File: src/rtl/io_bus_arbiter.sv
// io_bus_arbiter
//   Round-robin arbiter and bus-cycle sequencer for the shared bidirectional
//   I/O bus. In each transfer it grants one requester, then runs the bus
//   cycle SETUP -> STROBE -> DONE and drives the transceiver output enable.
//
// Ports
//   clk, reset            clock (rising edge); asynchronous active-high reset
//   req, req_we           per-requester request and direction (1 = write)
//   req_addr, req_wdata   per-requester address/data, slice i holds requester i
//   ack, err, rdata       one-hot completion pulse, timeout flag, read data
//   gnt                   one-hot bus owner, held from SETUP through DONE
//   bus_addr, bus_we      latched address and direction of the current owner
//   bus_stb, bus_oe       strobe (STROBE only), transceiver oe (write, SETUP+STROBE)
//   bus_dout, bus_din     write data to the transceiver, bus value from it
//   bus_rdy               peripheral completion, only looked at during STROBE
module io_bus_arbiter #(
  parameter int NREQ    = 4,
  parameter int ADDR_W  = 8,
  parameter int DATA_W  = 16,
  parameter int TIMEOUT = 15
) (
  input  logic                     clk,
  input  logic                     reset,
  input  logic [NREQ-1:0]          req,
  input  logic [NREQ-1:0]          req_we,
  input  logic [NREQ*ADDR_W-1:0]   req_addr,
  input  logic [NREQ*DATA_W-1:0]   req_wdata,
  output logic [NREQ-1:0]          ack,
  output logic                     err,
  output logic [DATA_W-1:0]        rdata,
  output logic [NREQ-1:0]          gnt,
  output logic [ADDR_W-1:0]        bus_addr,
  output logic                     bus_we,
  output logic                     bus_stb,
  output logic                     bus_oe,
  output logic [DATA_W-1:0]        bus_dout,
  input  logic [DATA_W-1:0]        bus_din,
  input  logic                     bus_rdy
);

  localparam int IDX_W = (NREQ > 1) ? $clog2(NREQ) : 1;

  typedef enum logic [1:0] {
    ST_IDLE   = 2'd0,
    ST_SETUP  = 2'd1,
    ST_STROBE = 2'd2,
    ST_DONE   = 2'd3
  } state_t;

  state_t           state_r;
  state_t           state_s;
  logic [IDX_W-1:0] last_r;
  logic [IDX_W-1:0] winner_s;
  logic [IDX_W-1:0] idx_s;
  logic             found_s;
  logic             timeout_s;
  logic [7:0]       cnt_r;

  function automatic logic [NREQ-1:0] onehot(input logic [IDX_W-1:0] i);
    logic [NREQ-1:0] v;
    v    = '0;
    v[i] = 1'b1;
    return v;
  endfunction

  // Round-robin scan: the requester right after the previous winner has top priority.
  always_comb begin
    found_s  = 1'b0;
    winner_s = last_r;
    idx_s    = last_r;
    for (int k = 1; k <= NREQ; k++) begin
      idx_s = IDX_W'((int'(last_r) + k) % NREQ);
      if (!found_s && req[idx_s]) begin
        found_s  = 1'b1;
        winner_s = idx_s;
      end else begin
        found_s  = found_s;
      end
    end
  end

  // Next-state logic of the bus-cycle sequencer.
  always_comb begin
    state_s   = state_r;
    timeout_s = (cnt_r == 8'(TIMEOUT - 1));
    case (state_r)
      ST_IDLE: begin
        if (found_s) begin
          state_s = ST_SETUP;
        end else begin
          state_s = ST_IDLE;
        end
      end
      ST_SETUP:  state_s = ST_STROBE;
      ST_STROBE: begin
        // bus_rdy wins over a timeout that lands in the same cycle
        if (bus_rdy || timeout_s) begin
          state_s = ST_DONE;
        end else begin
          state_s = ST_STROBE;
        end
      end
      ST_DONE:   state_s = ST_IDLE;
      default:   state_s = ST_IDLE;
    endcase
  end

  // State register.
  always_ff @(posedge clk or posedge reset) begin
    if (reset) begin
      state_r <= ST_IDLE;
    end else begin
      state_r <= state_s;
    end
  end

  // Registered bus outputs, latched transfer parameters, timeout counter.
  always_ff @(posedge clk or posedge reset) begin
    if (reset) begin
      ack      <= '0;
      err      <= 1'b0;
      rdata    <= '0;
      gnt      <= '0;
      bus_addr <= '0;
      bus_we   <= 1'b0;
      bus_stb  <= 1'b0;
      bus_oe   <= 1'b0;
      bus_dout <= '0;
      cnt_r    <= 8'd0;
      last_r   <= IDX_W'(NREQ - 1);
    end else begin
      // ack/err are single-cycle pulses
      ack <= '0;
      err <= 1'b0;
      case (state_r)
        ST_IDLE: begin
          if (found_s) begin
            bus_addr <= req_addr[int'(winner_s)*ADDR_W +: ADDR_W];
            bus_dout <= req_wdata[int'(winner_s)*DATA_W +: DATA_W];
            bus_we   <= req_we[winner_s];
            bus_oe   <= req_we[winner_s];
            gnt      <= onehot(winner_s);
            last_r   <= winner_s;
          end
        end
        ST_SETUP: begin
          cnt_r   <= 8'd0;
          bus_stb <= 1'b1;
        end
        ST_STROBE: begin
          if (bus_rdy) begin
            if (!bus_we) begin
              rdata <= bus_din;
            end
            bus_stb <= 1'b0;
            bus_oe  <= 1'b0;
            ack     <= gnt;
          end else if (timeout_s) begin
            bus_stb <= 1'b0;
            bus_oe  <= 1'b0;
            ack     <= gnt;
            err     <= 1'b1;
          end else begin
            cnt_r <= cnt_r + 8'd1;
          end
        end
        ST_DONE: begin
          gnt <= '0;
        end
        default: begin
          gnt <= '0;
        end
      endcase
    end
  end

endmodule

File: config.mk
export PLATFORM = ihp-sg13g2
export DESIGN_NAME = io_bus_arbiter
export DESIGN_NICKNAME = d
export VERILOG_FILES = /design/src/rtl/io_bus_arbiter.sv
export SDC_FILE = /design/constraint.sdc
export NUM_CORES = 1
export LEC_CHECK = 0
export BUFFER_PORTS_ARGS = -buffer_cell sg13g2_buf_2
export CAP_MARGIN = 5
export CORE_ASPECT_RATIO = 0.6
export CORE_MARGIN = 24
export CORE_UTILIZATION = 49
export DETAILED_ROUTE_END_ITERATION = 10
export GPL_ROUTABILITY_DRIVEN = 1
export HOLD_SLACK_MARGIN = 0.15
export PLACE_DENSITY = 0.86
export SYNTH_ARGS = -nofsm -noshare
export SYNTH_HDL_FRONTEND = slang
export SYNTH_SLANG_ARGS = --single-unit
File: constraint.sdc
create_clock -name clk -period 1.92 [get_ports clk]
set_input_delay 0.384 -clock clk [delete_from_list [all_inputs] [get_ports clk]]
set_output_delay 0.384 -clock clk [all_outputs]
set_load 0.01 [all_outputs]
==> run_results.csv, run 1 <==
group,metric,value,unit
cts,clk_latency,290,ps
sta,max_clock_freq,663,MHz
critical_path,worst-setup-path-type,"flip-flop to flip-flop",
synth,synthTopCellsByArea,"dfrbpq_1, mux2_1, a221oi_1",
final_layout,instances_no_fill,577,
sta,period_needed,1510,ps
final_layout,syn_to_final_growth,37.4,%
floorplan,pin_count,175,
critical_path,rrSetupSlack,410,ps
critical_path,crit_fanout,8,
min_path,hp-start,"bus_rdy",
synth,syn-num-nets,494,
detailed_routing,ant_nets,0,
critical_path,cp-start-kind,"flip-flop",
sta,hold_viol_final,0,
detailed_routing,first_iter_violations,223,
detailed_routing,drcViolationCount,0,
synth,ys_seq_area_share,49.4,%
status,status,"complete, but fails checks",
pwr,total_power,6.57,mW
critical_path,reg2reg_to,"bus_addr[0]",
floorplan,num_rows,22,
critical_path,path_cells,"or4_1, a21o_1, a21oi_1, buf_1, a221oi_1, o21ai_1",
final_layout,drive_above_1_share,34.5,%
placed_design,port_buffers,174,
critical_path,cpPeakStageDelay,270,ps
placed_design,gp_congestion,0.627,
floorplan,start_util,52.0,%
synth,synth_area,6350,um^2
sta,period_share,78.5,%
detailed_routing,finalWirelength,17700,um
floorplan,die_area,26600,um^2
synth,synth_top_cell_area_share,49.4,%
final_layout,antenna_cells,0,
pwr,leakage,291,nW
floorplan,chipHeight,136,um
synth,synth-seq-cells,64,
critical_path,arrival,1660,ps
min_path,hp-class,"primary input to flip-flop",
min_path,min_path_cells,2,
detailed_routing,viasPerCell,5.88,
pwr,max-vdd-ir-drop,0.0115,V
synth,synthCells,371,
sta,relSlewSlack,85.5,%
critical_path,cp_slowest_cell,"a21oi_1",
sta,drv_slew,0,
final_layout,fill_cells,548,
global_routing,grt_pass1_wl,25300,um
sta,tns,0,ps
global_routing,antenna_found_initial,0,
flow_run,cap_violations,0,
global_routing,overflow,0,
cts,cts_made_buffers,17,
cts,cts_tree,"done",
synth,yosysTopAreaCell,"dfrbpq_1",
floorplan,core,12200,um^2
cts,clock_sinks,64,
placed_design,dpl.cell_count,560,
floorplan,n_tap_cell,0,
global_routing,grt.total_usage,8.64,%
cts,post_cts_resized,0,
detailed_routing,num_vias,3390,
final_layout,postLayoutCoreUtil,71.4,%
placed_design,dp_hpwl,14800,um
critical_path,r2r_cells,6,
final_layout,final_nets,702,
pwr,power_density,752,nW/um^2
detailed_routing,wl_per_cell,30.7,um
floorplan,chipWidth,195,um
critical_path,cp-end-kind,"flip-flop",
status,violations,"fanout limit",
detailed_routing,first_pass_iters,4,
cts,hold_buffers,0,
sta,setup_violations,0,
critical_path,r2r_start,"last_r[0]",
cts,clockRootBuffer,"buf_8",
cts,clkTransAtPathRegs,30,ps
sta,fanout_violations,1,
sta,fin_worst_skew,5.82,ps
synth,syn_avg_cell_area,17.1,um^2
cts,htree_num_levels,4,
global_routing,grt_max_degree,17,
cts,cts_setup_buffers,0,
critical_path,critPathRequiredTime,2070,ps
cts,cts_buffer_depth,2,
synth,yosysWarnings,1,
sta,tightest_slew,362,ps
synth,ys_types,34,
global_routing,grt_pass1_vias,3503,
min_path,min_to,"err",
sta,rsz0062_at_grt,"false",
synth,synth_ff_type,"dfrbpq_1",
==> critical path, delay by kind of cell, from the launching register on <==
family,cells,cell delay [ps]
simple gates,1,240
compound gates,4,630
flops,1,250
buf+inv,1,250
==> area by class of cell <==
type / count / area (um^2) / share of cell area (%)
clock buffer: 17 / 749 / 8.59
inverter: 65 / 354 / 4.05
multi-input combinational: 227 / 2660 / 30.5
sequential: 64 / 3140 / 35.9
timing repair buffer: 204 / 1830 / 21.0
==> cell usage after synthesis (2+ instances only) <==
cell type	instances
inv_1	65
dfrbpq_1	64
mux2_1	44
o21ai_1	37
and2_1	30
a221oi_1	25
nand2_1	19
a21oi_1	14
nor2_1	10
nand2b_1	6
nand3_1	6
nor3_1	6
buf_2	5
a21o_1	4
buf_8	4
or2_1	4
a22oi_1	3
buf_1	3
buf_4	3
nand4_1	2
or3_1	2
or4_1	2
xnor2_1	2
==> per-layer routing <==
layer   up-vias  share of wire [%]  GRT usage [%]  wire (um)
Metal1     1733                  -              -          -
Metal2     1584                 53           21.6       9330
Metal3       73                 45           14.0       7990
Metal4        0                2.1              0        373
Metal5        -                  0              0          0
==> stage by stage <==
step	hold slack [ps]	instance area, um^2	setup WS, ps
2_1_floorplan	289	6350	207
3_3_place_gp	281	7980	315
3_5_place_dp	286	7980	223
4_1_cts	246	8730	432
5_1_grt	259	8730	302
6_report	265	8730	413
==> placed cells by master, fill, tap and decap left out, types with 6 or more instances in the layout <==
master,count
a21oi_1,14
nand2b_1,6
buf_1,27
buf_2,175
nor3_1,6
inv_1,65
nand2_1,19
nor2_1,10
a221oi_1,25
o21ai_1,37
nand3_1,6
dfrbpq_1,64
and2_1,30
mux2_1,44
buf_16,16
==> how the worst max path moves through the flow <==
| stage | cells past startpoint | start | end |
|---|---|---|---|
| finish | 6 | last_r[0] | bus_addr[0] |
| global route | 7 | state_r[0] | bus_addr[0] |
| CTS | 7 | last_r[0] | bus_dout[10] |
| detailed placement | 8 | req[0] | bus_dout[10] |
| global placement | 7 | req[0] | bus_dout[14] |
| floorplan | 1 | reset | ack[0] |
==> power breakdown <==
part	switching (mW)	internal, mW	total (mW)
sequential	0.239	2.58	2.82
clock	0.466	1.24	1.71
combinational	1.03	1.01	2.04
==> flip-flops by register name (all words and copies together), names as in the netlist <==
name / count
bus_stb: 1
bus_we: 1
state_r: 2
bus_dout: 16
bus_oe: 1
ack: 4
gnt: 4
cnt_r: 8
rdata: 16
last_r: 2
err: 1
bus_addr: 8
==> kinds of logic after synthesis <==
family | after synthesis | synth area share [%]
AND/OR/NAND/NOR | 95 | 13.5
AO/OA/AOI/OAI | 84 | 14.5
buffers and inverters | 80 | 8.80
flip-flops | 64 | 49.4
multiplexers | 45 | 13.2
XOR/XNOR | 3 | 0.686
Note: power is estimated with default switching activity, not from simulation.
==> run 2: changes to the inputs <==
==> constraint.sdc (replaced) <==
create_clock -name clk -period 1.4 [get_ports clk]
set_input_delay 0.28 -clock clk [delete_from_list [all_inputs] [get_ports clk]]
set_output_delay 0.28 -clock clk [all_outputs]
set_load 0.01 [all_outputs]
==> run_results.csv, run 2 (synthesis gave the netlist of run 1 again) <==
group,metric,value,unit
cts,cts_buffer_depth,2,
detailed_routing,first_pass_iters,4,
final_layout,syn_to_final_growth,39.9,%
pwr,p_clk_share,25.8,%
placed_design,gp_congestion,0.613,
floorplan,pin_count,175,
critical_path,worst-setup-path-type,"primary input to flip-flop",
detailed_routing,drcViolationCount,0,
final_layout,final_nets,718,
pwr,switching_share,26.4,%
final_layout,drive_above_1_share,35.2,%
critical_path,critPathRequiredTime,1560,ps
detailed_routing,finalWirelength,17900,um
sta,drv_slew,0,
critical_path,r2r_start,"last_r[0]",
critical_path,rrSetupSlack,90,ps
sta,setup_violations,0,
placed_design,place_ws,-43.3,ps
critical_path,path_cells,"dlygate4sd3_1, buf_2, o21ai_1, nand4_1, or3_1, a21oi_1",
global_routing,grt_use_metal3,14.3,%
critical_path,cp-start-kind,"primary input",
critical_path,cpPeakStageDelay,370,ps
floorplan,die_area,26600,um^2
sta,tightest_slew,267,ps
sta,fin_ws,87.7,ps
sta,rsz0062_at_grt,"false",
detailed_routing,num_vias,3505,
min_path,hp-start,"bus_din[6]",
final_layout,mostFrequentLayoutCells,"buf_2, inv_1, dfrbpq_1, mux2_1, o21ai_1",
sta,relSlewSlack,89.3,%
final_layout,postLayoutCoreUtil,72.7,%
status,status,"complete, but fails checks",
global_routing,antenna_found_initial,0,
detailed_routing,first_iter_violations,252,
pwr,max-vdd-ir-drop,0.0102,V
pwr,leakage,284,nW
min_path,hp-class,"primary input to flip-flop",
final_layout,antenna_cells,0,
sta,fin_worst_skew,12.9,ps
final_layout,final_common_cell,"buf_2",
cts,htree_num_levels,4,
floorplan,core,12200,um^2
critical_path,crit_fanout,5,
global_routing,grt_use_metal2,22.2,%
critical_path,arrival,1480,ps
floorplan,start_util,52.0,%
pwr,pwr-share-comb,31.6,%
cts,cts_made_buffers,17,
sta,tns,0,ps
pwr,p_int,6.68,mW
floorplan,n_tap_cell,0,
pwr,p_switching,2.39,mW
final_layout,reg_top3,"bus_dout (16), rdata (16)",
critical_path,worstSetupStartpoint,"bus_rdy",
cts,clockRootBuffer,"buf_8",
detailed_routing,viasPerCell,5.91,
global_routing,overflow,0,
cts,clk_latency,290,ps
sta,period_needed,1310,ps
status,violations,"fanout limit",
global_routing,grt_use_metal4,0.156,%
placed_design,dp_hpwl,15100,um
floorplan,num_rows,22,
sta,hold_slack,181,ps
sta,fanout_violations,1,
detailed_routing,wl_per_cell,30.1,um
sta,max_clock_freq,762,MHz
global_routing,grt.total_usage,8.89,%
global_routing,grt_max_degree,17,
sta,hold_viol_final,0,
sta,period_share,93.7,%
cts,cts_tree,"done",
critical_path,cp-end-kind,"flip-flop",
cts,clock_sinks,64,
flow_run,cap_violations,0,
detailed_routing,ant_nets,0,
floorplan,chipHeight,136,um
cts,clkTransAtPathRegs,30,ps
floorplan,chipWidth,195,um
global_routing,grt_pass1_vias,3716,
placed_design,port_buffers,174,
final_layout,instances_no_fill,593,
pwr,power_density,1020,nW/um^2
pwr,pwr-share-seq,42.6,%
critical_path,cp_slowest_cell,"dlygate4sd3_1",
global_routing,grt_pass1_wl,26300,um
global_routing,grt.busiest_layer,"Metal2",
placed_design,dpl.cell_count,573,
-- run 2: worst paths after layout --
kind                       cells past startpoint          end
max                                            6     cnt_r[7]
min                                            2     rdata[6]
max reg2reg                                    6  bus_addr[2]
min reg2reg                                    2      bus_stb
max in group asynchronous                      4    last_r[1]
min in group asynchronous                      3      bus_stb
-- run 2: final cells by class --
class                   instances  area [um^2]
repair buffers                220         1980
multi-input cells             227         2660
flip-flops and latches         64         3140
clock buffers                  17          749
inverters                      65          356
fillers                       540         3330
-- run 2: metrics by stage --
step	area, um^2	power, mW
6_report	8890	9.07
2_1_floorplan	6350	5.60
3_3_place_gp	8090	6.58
5_1_grt	8890	9.51
4_1_cts	8840	9.10
3_5_place_dp	8090	6.72
-- run 2: worst max-delay path, delay by kind of cell --
kind	cells	cell delay, ps
simple gates	2	500
buf+inv	2	470
compound gates	2	230
-- run 2: per-layer routing --
layer / part of all wire [%] / vias to the layer above / wire length, um
Metal5: 0 / - / 0
Metal4: 3.0 / 0 / 545
Metal3: 45 / 101 / 8040
Metal2: 52 / 1638 / 9280
Metal1: - / 1766 / -
-- run 2: power by group through the flow --
stage               sequential (mW)  combinational (mW)  clock, mW
CTS                            3.87                2.87       2.36
detailed placement             3.88                2.84          0
floorplan                      3.91                1.68          0
global placement               3.84                2.74          0
global route                   3.93                3.15       2.43
finish                         3.86                2.87       2.34
-- run 2: what timing repair did --
item,in CTS,in global routing
gates resized for setup,0,2
endpoints found under the hold margin,0,1
endpoints found under the setup margin,0,11
hold buffers,0,1
setup buffers,0,2
==> run 3: changes to the inputs <==
--- a/config.mk
+++ b/config.mk
@@ -5,6 +5,7 @@
 export SDC_FILE = /design/constraint.sdc
 export NUM_CORES = 1
 export LEC_CHECK = 0
+export ABC_AREA = 1
 export BUFFER_PORTS_ARGS = -buffer_cell sg13g2_buf_2
 export CAP_MARGIN = 5
 export CORE_ASPECT_RATIO = 0.6
==> run_results.csv, run 3 <==
group,metric,value,unit
synth,synthTopCellsByArea,"dfrbpq_1, nand3_1, nor2_1",
sta,max_clock_freq,592,MHz
floorplan,num_rows,22,
final_layout,antenna_cells,0,
final_layout,final_nets,834,
global_routing,overflow,0,
synth,yosysMostFrequentCell,"nor2_1",
sta,fanout_violations,1,
synth,yosysTopAreaCell,"dfrbpq_1",
status,status,"complete, but fails checks",
final_layout,design_area,9950,um^2
synth,syn-num-nets,564,
synth,synth_area,6380,um^2
sta,tightest_slew,245,ps
detailed_routing,routedLengthmetal2,10700,um
placed_design,gp_congestion,0.637,
cts,clk_latency,290,ps
final_layout,mostFrequentLayoutCells,"buf_2, nor2_1, nand3_1, dfrbpq_1, buf_1",
sta,rsz0062_at_grt,"true",
placed_design,dpl.cell_count,665,
placed_design,dp_hpwl,16400,um
floorplan,n_tap_cell,0,
detailed_routing,first_iter_violations,404,
sta,hold_viol_final,0,
placed_design,port_buffers,174,
synth,yosys-top-cells-count,"nor2_1, nand3_1, dfrbpq_1, nand2_1, inv_1",
cts,cts_buffer_depth,2,
floorplan,chipWidth,195,um
placed_design,dpl_cell_area,8530,um^2
critical_path,cp_slowest_cell,"dfrbpq_1",
global_routing,grt_pass1_vias,4115,
cts,clkTransAtPathRegs,30,ps
critical_path,arrival,1840,ps
global_routing,grt.total_usage,10.1,%
sta,drv_slew,0,
critical_path,crit_fanout,7,
sta,period_share,121,%
status,violations,"fanout limit, setup timing",
synth,syn_avg_cell_area,14.5,um^2
floorplan,chipHeight,136,um
detailed_routing,ant_nets,0,
synth,synthXorXnorAreaFrac,1.14,%
synth,ys_seq_area_share,49.2,%
critical_path,path_cells,"xor2_1, nand2_1, nand2_2, inv_2, nand2_1, nand3_1, buf_8, nor2_2, buf_8, buf_1, nand2_1, nand3_1, nor2b_1, nor2_1",
floorplan,die_area,26600,um^2
floorplan,start_util,52.2,%
detailed_routing,routed-wl-metal4,1700,um
final_layout,syn_to_final_growth,56.0,%
synth,synth_ff_type,"dfrbpq_1",
sta,fin_worst_skew,2.36,ps
cts,clockRootBuffer,"buf_8",
synth,synth-seq-cells,64,
detailed_routing,wl_per_cell,31.9,um
synth,synthMuxAreaShare,4.55,%
floorplan,core,12200,um^2
cts,cts_made_buffers,17,
critical_path,cpPeakStageDelay,260,ps
critical_path,cp-end-kind,"flip-flop",
final_layout,instances_no_fill,709,
detailed_routing,drcViolationCount,0,
sta,period_needed,1690,ps
placed_design,place_ws,-245,ps
final_layout,postLayoutCoreUtil,81.4,%
sta,relSlewSlack,90.2,%
critical_path,path_delay_family,"simple AND/OR/NAND/NOR gates",
detailed_routing,metal3_length,10100,um
critical_path,cp-start-kind,"flip-flop",
global_routing,grt_max_degree,17,
final_layout,reg_top3,"bus_dout (16), rdata (16)",
synth,synth_compound_area_share,5.95,%
flow_run,cap_violations,0,
synth,synth_comb_area_leader,"simple AND/OR/NAND/NOR gates",
min_path,hp-class,"primary input to flip-flop",
synth,ys_types,27,
final_layout,fill_cells,460,
synth,synthSimpleGateAreaFrac,32.9,%
final_layout,final_common_cell,"buf_2",
global_routing,grt_pass1_wl,29900,um
critical_path,worst-setup-path-type,"flip-flop to flip-flop",
critical_path,cpMostUsedCell,"nand2_1",
critical_path,critPathRequiredTime,1550,ps
detailed_routing,viasPerCell,6.10,
global_routing,antenna_found_initial,0,
sta,fin_ws,-290,ps
cts,htree_num_levels,4,
cts,cts_tree,"done",
synth,yosysWarnings,1,
floorplan,pin_count,175,
detailed_routing,num_vias,4324,
final_layout,drive_above_1_share,41.9,%
synth,synthCells,441,
cts,clock_sinks,64,
detailed_routing,first_pass_iters,4,
synth,synth_top_cell_area_share,49.2,%
sta,setup_violations,32,
detailed_routing,finalWirelength,22700,um
critical_path,path_buf_inv,4,
[run 3: changes by cell type after synthesis, moves of 5 or more]
cell	before	now
nor2_1	10	80
nand3_1	6	66
nand2_1	19	64
and2_1	30	0
inv_1	65	35
mux2_1	44	16
a221oi_1	25	0
nor2b_1	1	22
o21ai_1	37	16
buf_1	3	14
a21oi_1	14	23
nand2b_1	6	1
[run 3: per-layer routing]
| layer | share of wire, % | up-vias | global-route usage, % |
|---|---|---|---|
| Metal1 | - | 2021 | - |
| Metal2 | 47 | 2037 | 23.9 |
| Metal3 | 45 | 254 | 17.2 |
| Metal4 | 7.5 | 12 | 0.0173 |
| Metal5 | 0.64 | - | 0.103 |
[run 3: layout make-up]
type / count / area, um^2 / area share [%]
Sequential cell: 64 / 3140 / 31.5
Inverter: 36 / 210 / 2.12
Clock buffer: 17 / 749 / 7.53
Multi-Input combinational cell: 319 / 3040 / 30.6
Timing Repair Buffer: 273 / 2810 / 28.3
[run 3: final timing paths]
check / start / endpoint / slack [ps] / depth (start not counted)
max: last_r[1] / bus_addr[0] / -290 / 14
min: bus_din[11] / rdata[11] / 180 / 2
max reg2reg: last_r[1] / bus_addr[0] / -290 / 14
min reg2reg: cnt_r[3] / cnt_r[4] / 300 / 2
max in group asynchronous: reset / bus_dout[11] / 770 / 4
min in group asynchronous: reset / rdata[8] / 280 / 3
[run 3: cell families after synthesis]
family	after synthesis
buf+inv	58
xor+xnor	5
compound gates	41
simple gates	257
mux	16
flops	64
[run 3: timing repair]
action | 4_1_cts | 5_1_grt
gates cloned | 0 | 0
pin swaps | 14 | 27
hold endpoints to repair | 1 | 0
endpoints found under the setup margin | 32 | 35
resized for setup | 38 | 43
setup buffers | 13 | 15
hold buffers | 1 | 0
[run 3: stage by stage]
| step | hold slack [ps] | TNS, ps |
|---|---|---|
| final | 184 | -6860 |
| after global routing | 171 | -9890 |
| after CTS | 174 | -2050 |
| after detailed placement | 290 | -5650 |
| after global placement | 277 | -3000 |
| after floorplan | 272 | 0 |
[run 3: worst reg2reg max path, delay by kind of cell, from the launching register on]
kind	cells	stage delay (ps)
AND/OR/NAND/NOR	9	720
XOR/XNOR	1	190
flip-flops	1	260
buffers and inverters	4	370
Power of run 3 is left out: the tool's default activity adds up to more than one toggle a clock period on the data nets, which glitch-free logic cannot reach.
